===== src/rtl/ir_queue.sv =====
// Instruction register with DEPTH-entry prefetch queue; head is combinational, bus/ALU copies register 1 edge after load.
// Backpressure: push accepted unless full (or full with simultaneous pop); rejected push/pop sets sticky err.
module ir_queue #(
   parameter int WIDTH = 16,
   parameter int DEPTH = 4,
   parameter int CW    = $clog2(DEPTH+1)
) (
   input  logic             clk,
   input  logic             rst_n,
   input  logic [WIDTH-1:0] im,
   input  logic             wr,
   input  logic             adv,
   input  logic             flush,
   input  logic             ldbus,
   input  logic             ldalu,
   output logic [WIDTH-1:0] bout,
   output logic             bout_en,
   output logic [WIDTH-1:0] alu,
   output logic [WIDTH-1:0] cu,
   output logic             cu_valid,
   output logic             full,
   output logic             empty,
   output logic [CW-1:0]    count,
   output logic             err
);

   localparam int AW = $clog2(DEPTH);

   logic [WIDTH-1:0] mem [DEPTH];
   logic [AW-1:0]    rp;
   logic [AW-1:0]    wp;
   logic [CW-1:0]    cnt;
   logic [WIDTH-1:0] head;
   logic             push_ok;
   logic             pop_ok;
   logic             err_set;

   assign head     = mem[rp];
   assign empty    = (cnt == '0);
   assign full     = (cnt == CW'(DEPTH));
   assign count    = cnt;
   assign cu_valid = ~empty;
   assign cu       = empty ? '0 : head;

   // A pop frees the slot the same edge, so a full queue still takes a push alongside adv.
   assign push_ok = wr & (~full | adv);
   assign pop_ok  = adv & ~empty;
   assign err_set = (wr & full & ~adv) | (adv & empty & ~wr);

   always_ff @(posedge clk) begin
      if (rst_n && !flush && push_ok) begin
         mem[wp] <= im;
      end
   end

   always_ff @(posedge clk) begin
      if (!rst_n) begin
         rp  <= '0;
         wp  <= '0;
         cnt <= '0;
         err <= 1'b0;
      end else if (flush) begin
         rp  <= '0;
         wp  <= '0;
         cnt <= '0;
         err <= 1'b0;
      end else begin
         if (push_ok) begin
            wp <= wp + 1'b1;
         end
         if (pop_ok) begin
            rp <= rp + 1'b1;
         end
         if (push_ok && !pop_ok) begin
            cnt <= cnt + 1'b1;
         end else if (pop_ok && !push_ok) begin
            cnt <= cnt - 1'b1;
         end
         if (err_set) begin
            err <= 1'b1;
         end
      end
   end

   // Loads see the pre-pop, pre-flush head; the bus load wins over the ALU load.
   always_ff @(posedge clk) begin
      if (!rst_n) begin
         bout    <= '0;
         bout_en <= 1'b0;
         alu     <= '0;
      end else begin
         bout_en <= 1'b0;
         if (ldbus) begin
            if (!empty) begin
               bout    <= head;
               bout_en <= 1'b1;
            end
         end else if (ldalu && !empty) begin
            alu <= head;
         end
      end
   end

endmodule


===== config.mk =====
export PLATFORM = asap7
export DESIGN_NAME = ir_queue
export DESIGN_NICKNAME = d
export VERILOG_FILES = /design/src/rtl/ir_queue.sv
export SDC_FILE = /design/constraint.sdc
export NUM_CORES = 1
export LEC_CHECK = 0
export ABC_AREA = 1
export BUFFER_PORTS_ARGS = -buffer_cell BUFx3_ASAP7_75t_R
export CORE_MARGIN = 1
export CORE_UTILIZATION = 50
export CORNER = BC
export DETAILED_ROUTE_END_ITERATION = 10
export PLACE_DENSITY = 0.7
export SLEW_MARGIN = 0
export SYNTH_ARGS = -nofsm -noshare
export SYNTH_HDL_FRONTEND = slang
export SYNTH_SLANG_ARGS = --single-unit

===== constraint.sdc =====
# times in ps, capacitances in fF
create_clock -name clk -period 500 [get_ports clk]
set_input_delay 150 -clock clk [delete_from_list [all_inputs] [get_ports clk]]
set_output_delay 150 -clock clk [all_outputs]
set_load 2 [all_outputs]

=== Yosys cells after proc, flatten, opt, wreduce, memory -nomap -nowiden ===
Memory sizes are Yosys's and may differ from the RTL's. A register that Yosys moved wholly into a read port is not among the register bits.
Cells that the tools add are included.

* Bits in registers: 41
* RAM bits: 64
* Input bits: 23
* Output and inout bits: 56
* Logic and storage cells: 50
* Memories: 1

* Add/subtract/negate cells: 4
* Eq/ne operators: 1
* Multiplexer cells: 8
* Bitwise logic cells: 14
* Reduce and logical (&&, ||, !) cells: 15

{| class="wikitable"
|+ Memories
! name !! words !! width !! rd ports !! clocked after Yosys merged registers in !! write ports !! RTL line !! source
|-
| mem || 4 || 16 || 1 || 1 || 1 || 29 || <nowiki>logic [WIDTH-1:0] mem [DEPTH];</nowiki>
|}

{| class="wikitable"
|+ Operator list
! operator !! number
|-
| $mux 16 || 1
|-
| $and 1x1->1 || 6
|-
| $mux 3 || 2
|-
| $not 1->1 || 6
|-
| $reduce_and 2->1 || 3
|-
| $logic_and 1x1->1 || 5
|-
| $add 2x1->2 const B || 2
|-
| $logic_not 1->1 || 4
|-
| $mux 2 || 2
|-
| $add 3x1->3 const B || 1
|-
| $eq 3x3->1 const B || 1
|-
| $logic_not 3->1 || 1
|-
| $mux 1 || 3
|-
| $sub 3x1->3 const B || 1
|-
| $or 1x1->1 || 2
|-
| $reduce_bool 2->1 || 1
|-
| $reduce_or 2->1 || 1
|}

=== Logic depth before layout (Yosys ltp) ===
Gate-level depths: netlist of run 1.

* Depth in word-level cells: 8
* Mapped depth: 9
* Mapped depth without buffers: 8

=== Least setup slack after synthesis of run 1 ===
Ideal clock, no wire load.

* Path type: flip-flop to output port
* Start: reg with a tool-made name
* End: out cu[10]
* Arrival: 156.4 ps
* Required time: 350.0 ps
* Path slack: 193.6 ps
* Stages on the path, launching flop included: 8
* Path through: DFFHQNx1 -> BUFx2 -> INVx1 -> BUFx2 -> AO21x1 -> AO21x1 -> AND2x2 -> NOR2x1

{| class="wikitable"
|+ RTL lines
! item !! RTL line !! source
|-
| end, declared || 19 || <nowiki>output logic [WIDTH-1:0] cu,</nowiki>
|}

==> metrics, run 1 <==
die width=13.9 um; final worst clock skew=2.90 ps; placed cell count=670; Total Wirelength=1.24 mm; Hold WC Path Type=reg2reg; VDD IR-drop max=2.75 mV; setup bufs post-CTS=0; Max Slew Vio Count=0; largest family of logic cells by synthesized area=compound AO/OA/AOI/OAI gates; die height=13.9 um; final period utilization=0.878; Final setup viols=0; post-DP HPWL=887 um; P per Cell Area=9260 mW/mm2; Synth cell types=23; syn nets=557; first-pass GRT wire length=2.06 mm; Setup TNS Final=0 ps; Finished Cell Area=78.5 um2; Max-slew headroom=0.596; Tmin final=439 ps; r2r startpoint=count[0]; Worst Setup Start Kind=flip-flop; leakage=48.5 nW; Mapped Area=70.7 um2; #FFs+latches synth=107; RSZ-0062 raised after global routing=false; via count=4488; total CTS buffers=9; Overflow after GRT=0; CP arrival=289 ps; Compound-Gate Fraction of Synth Area=0.293; Area after DPL=76.7 um2; global-route usage over all layers=0.0830; number of buffers added on ports=78; synth warn=1; Clock Latency Late Sink=49 ps; hold path start=mem[3][11]; Worst R2R End=bout[12]; worst hold path cell count=1; RePlAce Congestion=0.532; row count=43; post-synthesis xor/xnor area fraction=0; Final Hold Vio Count=0; Gate Count Post-Synth=534; total die area=193 um2; hold_ws=35.5 ps; I/O pins=79; total of max-cap violations=0; share of cells above drive strength 1=0.282; simple-gate share of the synthesized area=0.176; Worst setup EP type=output port; FMAX=2280 MHz; Clock transition at path regs=21 ps; nets=618; # hold bufs at CTS=0; Via density=6.54; Reg2Reg Depth=6; antenna cell count=0; total power=0.726 mW; worst slew pin tran=129 ps; adder-cell share of the synthesized area=0; Avg Cell Area, Syn=0.132 um2; drt initial violations=102; Crit Path Max Fanout=17; CP Class=reg2out; H-Tree Depth=3; Required @ worst endpoint=350 ps; Pre-antenna DRT Iters=3; floorplan core area=137 um2; CTS tree=done; Resized cells post-CTS=0; largest net degree at the start of global routing=34; maximum clock insertion buffer count=2; Initial Util=0.515; Sink Count=107; Post-Layout Cell Count=686; sequential share of the synthesized area=0.441; Layout area overhead=11.0%; r2r setup slk=233 ps; WL per Instance=1.81 um; ANT nets after route=0; Hold Path End=mem[3][11]; vias in the first global route=4269; DR DRC count=0; outcome=finished, final reports clean; CTS root buffer=BUFx4
==> synth_stat cells (all sizes together) <==
library cell  count  area share
NAND3             3      0.0068
OR3               2      0.0025
NOR2             61       0.080
INV              55       0.036
AND4              1      0.0014
OAI21             5      0.0082
AND2             22       0.027
AND3              1      0.0012
BUF              32       0.053
NAND2            43       0.057
DFFHQN          107        0.44
AOI21            69        0.11
AO21            100        0.12
OA21             33       0.048
==> sequential cells by signal, summed over array words and instances (netlist names), named ones only <==
signal   count
alu         16
bout        16
bout_en      1
count        3
err          1
mem         64
rp           2
wp           2
==> layout make-up <==
| cell class | count | area (um2) |
|---|---|---|
| Sequential cell | 107 | 31.2 |
| Timing Repair Buffer | 82 | 7.23 |
| Fill cell | 783 | 58.8 |
| Clock buffer | 16 | 1.76 |
| Tap cell | 86 | 2.51 |
| Multi-Input combinational cell | 340 | 33.2 |
| Inverter | 55 | 2.57 |
==> kinds of logic (layout without fill, tap and decap cells) <==
kind of cell,count (synthesis),count (layout)
AO/OA/AOI/OAI,207,207
AND/OR/NAND/NOR,133,133
flip-flops,107,107
buffers and inverters,87,153
==> power by group <==
group / switching [mW] / internal, mW / total [mW]
combinational: 0.0738 / 0.0799 / 0.154
clock: 0.102 / 0.0809 / 0.183
sequential: 0.0211 / 0.369 / 0.390
total: 0.197 / 0.530 / 0.726
==> through the flow <==
stage | utilization | setup slack, ps
after floorplan | - | 194
after global placement | 0.559 | 114
after detailed placement | 0.559 | 113
after CTS | 0.572 | 59.9
after global routing | 0.572 | 46.7
final | 0.572 | 60.8
==> cells in the final DEF (no fill, tap or decap), types with 5 or more instances in the layout <==
| cell type | instances |
|---|---|
| NAND2x2 | 5 |
| AO21x1 | 100 |
| NOR2x2 | 5 |
| BUFx3 | 81 |
| AND2x2 | 22 |
| DFFHQNx1 | 107 |
| INVx1 | 49 |
| AOI21x1 | 69 |
| BUFx4 | 9 |
| OA21x2 | 33 |
| NAND2x1 | 38 |
| NOR2x1 | 56 |
| OAI21x1 | 5 |
==> worst max-delay path, cell delays in order (launching register included) <==
cell and delay [ps]:
DFFHQNx1 80, INVx1 66, AO21x1 28, AO21x1 17
AND2x2 19, NOR2x1 9, BUFx3 16
==> routing by layer <==
metal	routed length, um	global-route usage	vias up
M5	45	0.0321	0
M7	0	0	-
M3	545	0.147	204
M6	0	0	0
M1	-	-	1855
M2	548	0.203	2380
M4	101	0.0267	49
==> how the worst max path moves through the flow <==
| stage | from | endpoint | slack (ps) | depth (start not counted) |
|---|---|---|---|---|
| finish | flip-flop | cu[2] | 61 | 6 |
| global route | flip-flop | cu[2] | 47 | 6 |
| CTS | flip-flop | cu[5] | 60 | 6 |
| detailed placement | rst_n | mem[2][8] | 113 | 8 |
| global placement | rst_n | mem[2][8] | 114 | 8 |
| floorplan | flip-flop | cu[10] | 194 | 7 |
Power figures use the tool's default switching activity.
==> inputs of run 2 (changes only) <==
--- a/config.mk
+++ b/config.mk
@@ -7,11 +7,13 @@
 export LEC_CHECK = 0
 export ABC_AREA = 1
 export BUFFER_PORTS_ARGS = -buffer_cell BUFx3_ASAP7_75t_R
+export CORE_ASPECT_RATIO = 0.5
 export CORE_MARGIN = 1
 export CORE_UTILIZATION = 50
 export CORNER = BC
 export DETAILED_ROUTE_END_ITERATION = 10
-export PLACE_DENSITY = 0.7
+export PLACE_DENSITY_LB_ADDON = 0.2
+export SETUP_SLACK_MARGIN = 40.0
 export SLEW_MARGIN = 0
 export SYNTH_ARGS = -nofsm -noshare
 export SYNTH_HDL_FRONTEND = slang
==> metrics, run 2 (synthesis results as in run 1) <==
CP arrival=278 ps (-11 ps); most frequent cells in the layout=DFFHQNx1 (107), AO21x1 (100), BUFx3 (81), AOI21x1 (69), NOR2x1 (56); critical-path cell list=INVx1, AO21x1, AO21x1, AND2x2, NOR2x1, BUFx3; Required @ worst endpoint=350 ps (about the same); I/O pins=79 (unchanged); DR DRC count=0 (unchanged); global-route usage over all layers=0.0828 (-0.000161); Worst path max stage delay=77 ps (-3 ps); Top reg by flops=mem; drt initial violations=82 (-20%); Resized cells post-CTS=0 (unchanged); share of cells above drive strength 1=0.279 (-0.00240); Via density=7.04 (+7.6%); VDD IR-drop max=2.44 mV (-11%); Net Sw Frac=0.266 (-0.00489); cell mode on critical path=AO21x1; final core utilization=0.576 (+0.00461); clock power share=0.287 (+0.036); total of max-cap violations=0 (unchanged); total CTS buffers=9 (unchanged); global-route track usage on M3=0.139 (-0.00844); CP max stage cell=DFFHQNx1; worst slew pin tran=126 ps (-3.61 ps); Final setup viols=0 (unchanged); antenna cell count=0 (unchanged); WP buf/inv=2 (unchanged); Pint=0.561 mW (+5.9%); M2 usage=0.218 (+0.0141); Clock transition at path regs=23 ps (+2 ps); total power=0.764 mW (+5.2%); ANT nets after route=0 (unchanged); FMAX=2330 MHz (+2.5%); via count=4632 (+3.2%); sw power=0.203 mW (+3.3%); Layout fillers=717 (-8.4%); Worst setup EP type=output port; Total Wirelength=1.29 mm (+3.9%); Crit Path Max Fanout=17 (unchanged); Worst Setup Start Kind=flip-flop; leakage=49.1 nW (+1.2%); Sink Count=107 (unchanged); die height=10.4 um (-25%); floorplan core area=136 um2 (-1.2%); post-DP HPWL=927 um (+4.5%); number of buffers added on ports=78 (unchanged); sequential share of power=0.512 (-0.025); first-pass GRT wire length=2.11 mm (+2.3%); # hold bufs at CTS=0 (unchanged); total die area=196 um2 (+1.5%); setup bufs post-CTS=0 (unchanged); RePlAce Congestion=0.551 (+3.6%); RSZ-0062 raised after global routing=false; hold path start=mem[3][6]; largest net degree at the start of global routing=34 (unchanged); combinational power share=0.201 (-0.011); Initial Util=0.522 (+0.00648); outcome=finished, final reports clean; Layout area overhead=10.5%; Final Hold Vio Count=0 (unchanged); Pre-antenna DRT Iters=3 (unchanged); commonest non-fill, non-tap cell in the layout=DFFHQNx1; maximum clock insertion buffer count=2 (unchanged); Max Slew Vio Count=0 (unchanged); CTS root buffer=BUFx4; H-Tree Depth=3 (unchanged); Clock Latency Late Sink=50 ps (about the same); Overflow after GRT=0 (unchanged); CTS tree=done; CP Class=reg2out; vias in the first global route=4205 (-1.5%); row count=30 (-30%); routing usage on M4=0.0273 (+0.000658); Hold WC Path Type=reg2reg; Regs by FF count=mem (64), alu (16), bout (16); WL per Instance=1.96 um (+8.3%); final period utilization=0.857 (-0.0216); r2r startpoint=count[0]; Max-slew headroom=0.608 (+0.0113); Setup TNS Final=0 ps (unchanged); P per Cell Area=9780 mW/mm2 (+5.6%); nets=618 (unchanged); crit-path leading delay family=flip-flops; max reg flops=64 (unchanged); Tmin final=428 ps (-10.8 ps); die width=18.8 um (+35%); GRT Max-Usage Layer=M2; final worst clock skew=4.42 ps (+1.52 ps)
==> run 2: cell type report <==
class                   count  area (um2)  share of cell area
clock buffers              12        2.03              0.0259
clock inverters             2       0.146             0.00187
inverters                  55        2.57              0.0328
multi-input cells         340        33.2               0.425
flip-flops and latches    107        31.2               0.399
well taps                  60        1.75              0.0224
repair buffers             82        7.23              0.0926
==> run 2: worst paths after layout <==
path          endpoint  slack, ps  cells after the start
max              cu[5]         72                      6
min          mem[3][6]         36                      1
max reg2reg    bout[0]        217                      6
min reg2reg  mem[3][6]         36                      1
==> run 2: metal layers <==
layer,vias to the layer above,routed length [um]
M3,246,532
M4,50,104
M7,-,0
M2,2483,609
M1,1853,-
M5,0,41
M6,0,0
==> run 2: power by group through the flow <==
stage,registers [mW],clock network (mW),logic (mW)
final,0.391,0.219,0.154
after CTS,0.391,0.220,0.154
after global placement,0.405,0,0.153
after floorplan,0.401,0,0.121
after global routing,0.393,0.229,0.161
after detailed placement,0.404,0,0.154
==> run 2: through the flow <==
stage | worst slack, ps | area (um2) | cells | hold slack (ps)
5_1_grt | 59.8 | 78.1 | 658 | 36.6
3_5_place_dp | 129 | 75.9 | 644 | 35.5
6_report | 71.6 | 78.1 | 658 | 35.5
2_1_floorplan | 194 | 70.7 | 534 | 34.3
4_1_cts | 71.4 | 78.1 | 658 | 35.6
3_3_place_gp | 131 | 75.9 | 644 | 35.1
==> inputs of run 3 (changes only) <==
--- a/config.mk
+++ b/config.mk
@@ -7,11 +7,14 @@
 export LEC_CHECK = 0
 export ABC_AREA = 1
 export BUFFER_PORTS_ARGS = -buffer_cell BUFx3_ASAP7_75t_R
+export CELL_PAD_IN_SITES_DETAIL_PLACEMENT = 1
+export CELL_PAD_IN_SITES_GLOBAL_PLACEMENT = 1
 export CORE_ASPECT_RATIO = 0.5
 export CORE_MARGIN = 1
-export CORE_UTILIZATION = 50
+export CORE_UTILIZATION = 49
 export CORNER = BC
 export DETAILED_ROUTE_END_ITERATION = 10
+export GPL_TIMING_DRIVEN = 0
 export PLACE_DENSITY_LB_ADDON = 0.2
 export SETUP_SLACK_MARGIN = 40.0
 export SLEW_MARGIN = 0
==> metrics, run 3 (synthesis results as in run 1) <==
outcome=finished, final reports clean; # hold bufs at CTS=0 (unchanged); crit-path leading delay family=buffers and inverters; register area=31.2 um2 (unchanged); I/O pins=79 (unchanged); Clock Latency Late Sink=51 ps (about the same); total die area=199 um2 (+1.7%); DR DRC count=0 (unchanged); Top reg by flops=mem; Worst setup EP type=output port; Hold WC Path Type=reg2reg; worst slew pin tran=55.8 ps (-69.7 ps); VDD IR-drop max=2.40 mV (-1.5%); Initial Util=0.498 (-0.0233); RSZ-0062 raised after global routing=false; floorplan core area=142 um2 (+4.7%); FMAX=2520 MHz (+7.9%); Max-slew headroom=0.826 (+0.218); multi-input combinational cell area=33.2 um2 (unchanged); setup bufs post-CTS=0 (unchanged); total CTS buffers=9 (unchanged); Tmin final=397 ps (-31.3 ps); WL per Instance=2.09 um (+6.5%); total of max-cap violations=0 (unchanged); post-DP HPWL=1.11 mm (+20%); Max Slew Vio Count=0 (unchanged); global-route usage over all layers=0.0910 (+0.00818); CP arrival=247 ps (-31 ps); Required @ worst endpoint=350 ps (about the same); die height=10.5 um (+0.82%); number of buffers added on ports=78 (unchanged); antenna cell count=0 (unchanged); Via density=6.92 (-1.7%); CTS tree=done; Overflow after GRT=0 (unchanged); Post-Layout Cell Count=690 (+4.9%); commonest non-fill, non-tap cell in the layout=DFFHQNx1; Regs by FF count=mem (64), alu (16), bout (16); P per Cell Area=9200 mW/mm2 (-5.9%); RePlAce Congestion=0.553 (+0.33%); max reg flops=64 (unchanged); via count=4774 (+3.1%); maximum clock insertion buffer count=2 (unchanged); leakage=54.7 nW (+11%); CTS root buffer=BUFx4; WP buf/inv=4 (+2); Resized cells post-CTS=0 (unchanged); Crit Path Max Fanout=10 (-7); Sink Count=107 (unchanged); row count=31 (+3.3%); share of cells above drive strength 1=0.314 (+0.0344); placed cell count=674 (+4.7%); Worst Setup Start Kind=flip-flop; Final setup viols=0 (unchanged); final period utilization=0.794 (-0.0627); die width=19.0 um (+0.90%); Pre-antenna DRT Iters=3 (unchanged); ANT nets after route=0 (unchanged); Setup TNS Final=0 ps (unchanged); first-pass GRT wire length=2.29 mm (+8.9%); CP max stage cell=DFFHQNx1; Total Wirelength=1.44 mm (+12%); most frequent cells in the layout=DFFHQNx1 (107), AO21x1 (100), BUFx3 (80), AOI21x1 (69), NOR2x1 (56); Layout fillers=1002 (+40%); drt initial violations=58 (-29%); Layout area overhead=15.3%; H-Tree Depth=3 (unchanged); CP Class=reg2out; vias in the first global route=4574 (+8.8%); largest net degree at the start of global routing=19 (-44%); Clock transition at path regs=24 ps (about the same); final worst clock skew=3.76 ps (-0.653 ps); Final Hold Vio Count=0 (unchanged); nets=646 (+4.5%); critical-path cell list=BUFx2, INVx1, BUFx2, AO21x1, AO21x1, AND2x2, NOR2x1, BUFx3; Worst path max stage delay=38 ps (-39 ps)
run 3: final timing paths:
path | endpoint | slack (ps) | startpoint | cells after the start
setup / recovery | cu[13] | 103 | flip-flop | 8
hold / removal | mem[3][11] | 36 | mem[3][11] | 1
setup reg to reg | mem[0][9] | 294 | count[2] | 7
hold reg to reg | mem[3][11] | 36 | mem[3][11] | 1
run 3: through the flow:
stage | setup WS (ps) | power (mW) | hold slack, ps | instance area (um2) | util
detailed placement | 161 | 0.563 | 35.5 | 79.3 | 0.559
CTS | 104 | 0.752 | 35.9 | 81.5 | 0.574
finish | 103 | 0.750 | 35.8 | 81.5 | 0.574
floorplan | 194 | 0.522 | 34.3 | 70.7 | -
global route | 94.8 | 0.769 | 36.6 | 81.5 | 0.574
global placement | 162 | 0.561 | 35.2 | 79.3 | 0.559
run 3: layout make-up:
type / instances / area share
multi-input cells: 340 / 0.407
flip-flops and latches: 107 / 0.383
repair buffers: 78 / 0.0837
plain buffers: 32 / 0.0460
inverters: 55 / 0.0315
well taps: 62 / 0.0222
clock buffers: 11 / 0.0181
clock inverters: 5 / 0.00859
run 3: report_power, final:
part / internal [mW] / switching [mW] / total (mW)
clock: 0.0830 / 0.118 / 0.201
combinational: 0.0823 / 0.0763 / 0.159
sequential: 0.369 / 0.0213 / 0.390
total: 0.534 / 0.216 / 0.750
run 3: worst reg2reg max path, stage delays in order, from the launching register on:
cell      delay, ps
DFFHQNx1         57
INVx5            14
NAND3x1           9
OAI21x1          29
NOR2x2           18
NAND2x2          18
BUFx2            31
OA21x2           22
run 3: layer usage:
layer	GRT usage	wire length, um	share of wire
M6	0	0	0
M2	0.237	693	0.48
M7	0	0	0
M3	0.164	611	0.42
M5	0.0157	29	0.020
M4	0.0274	104	0.072
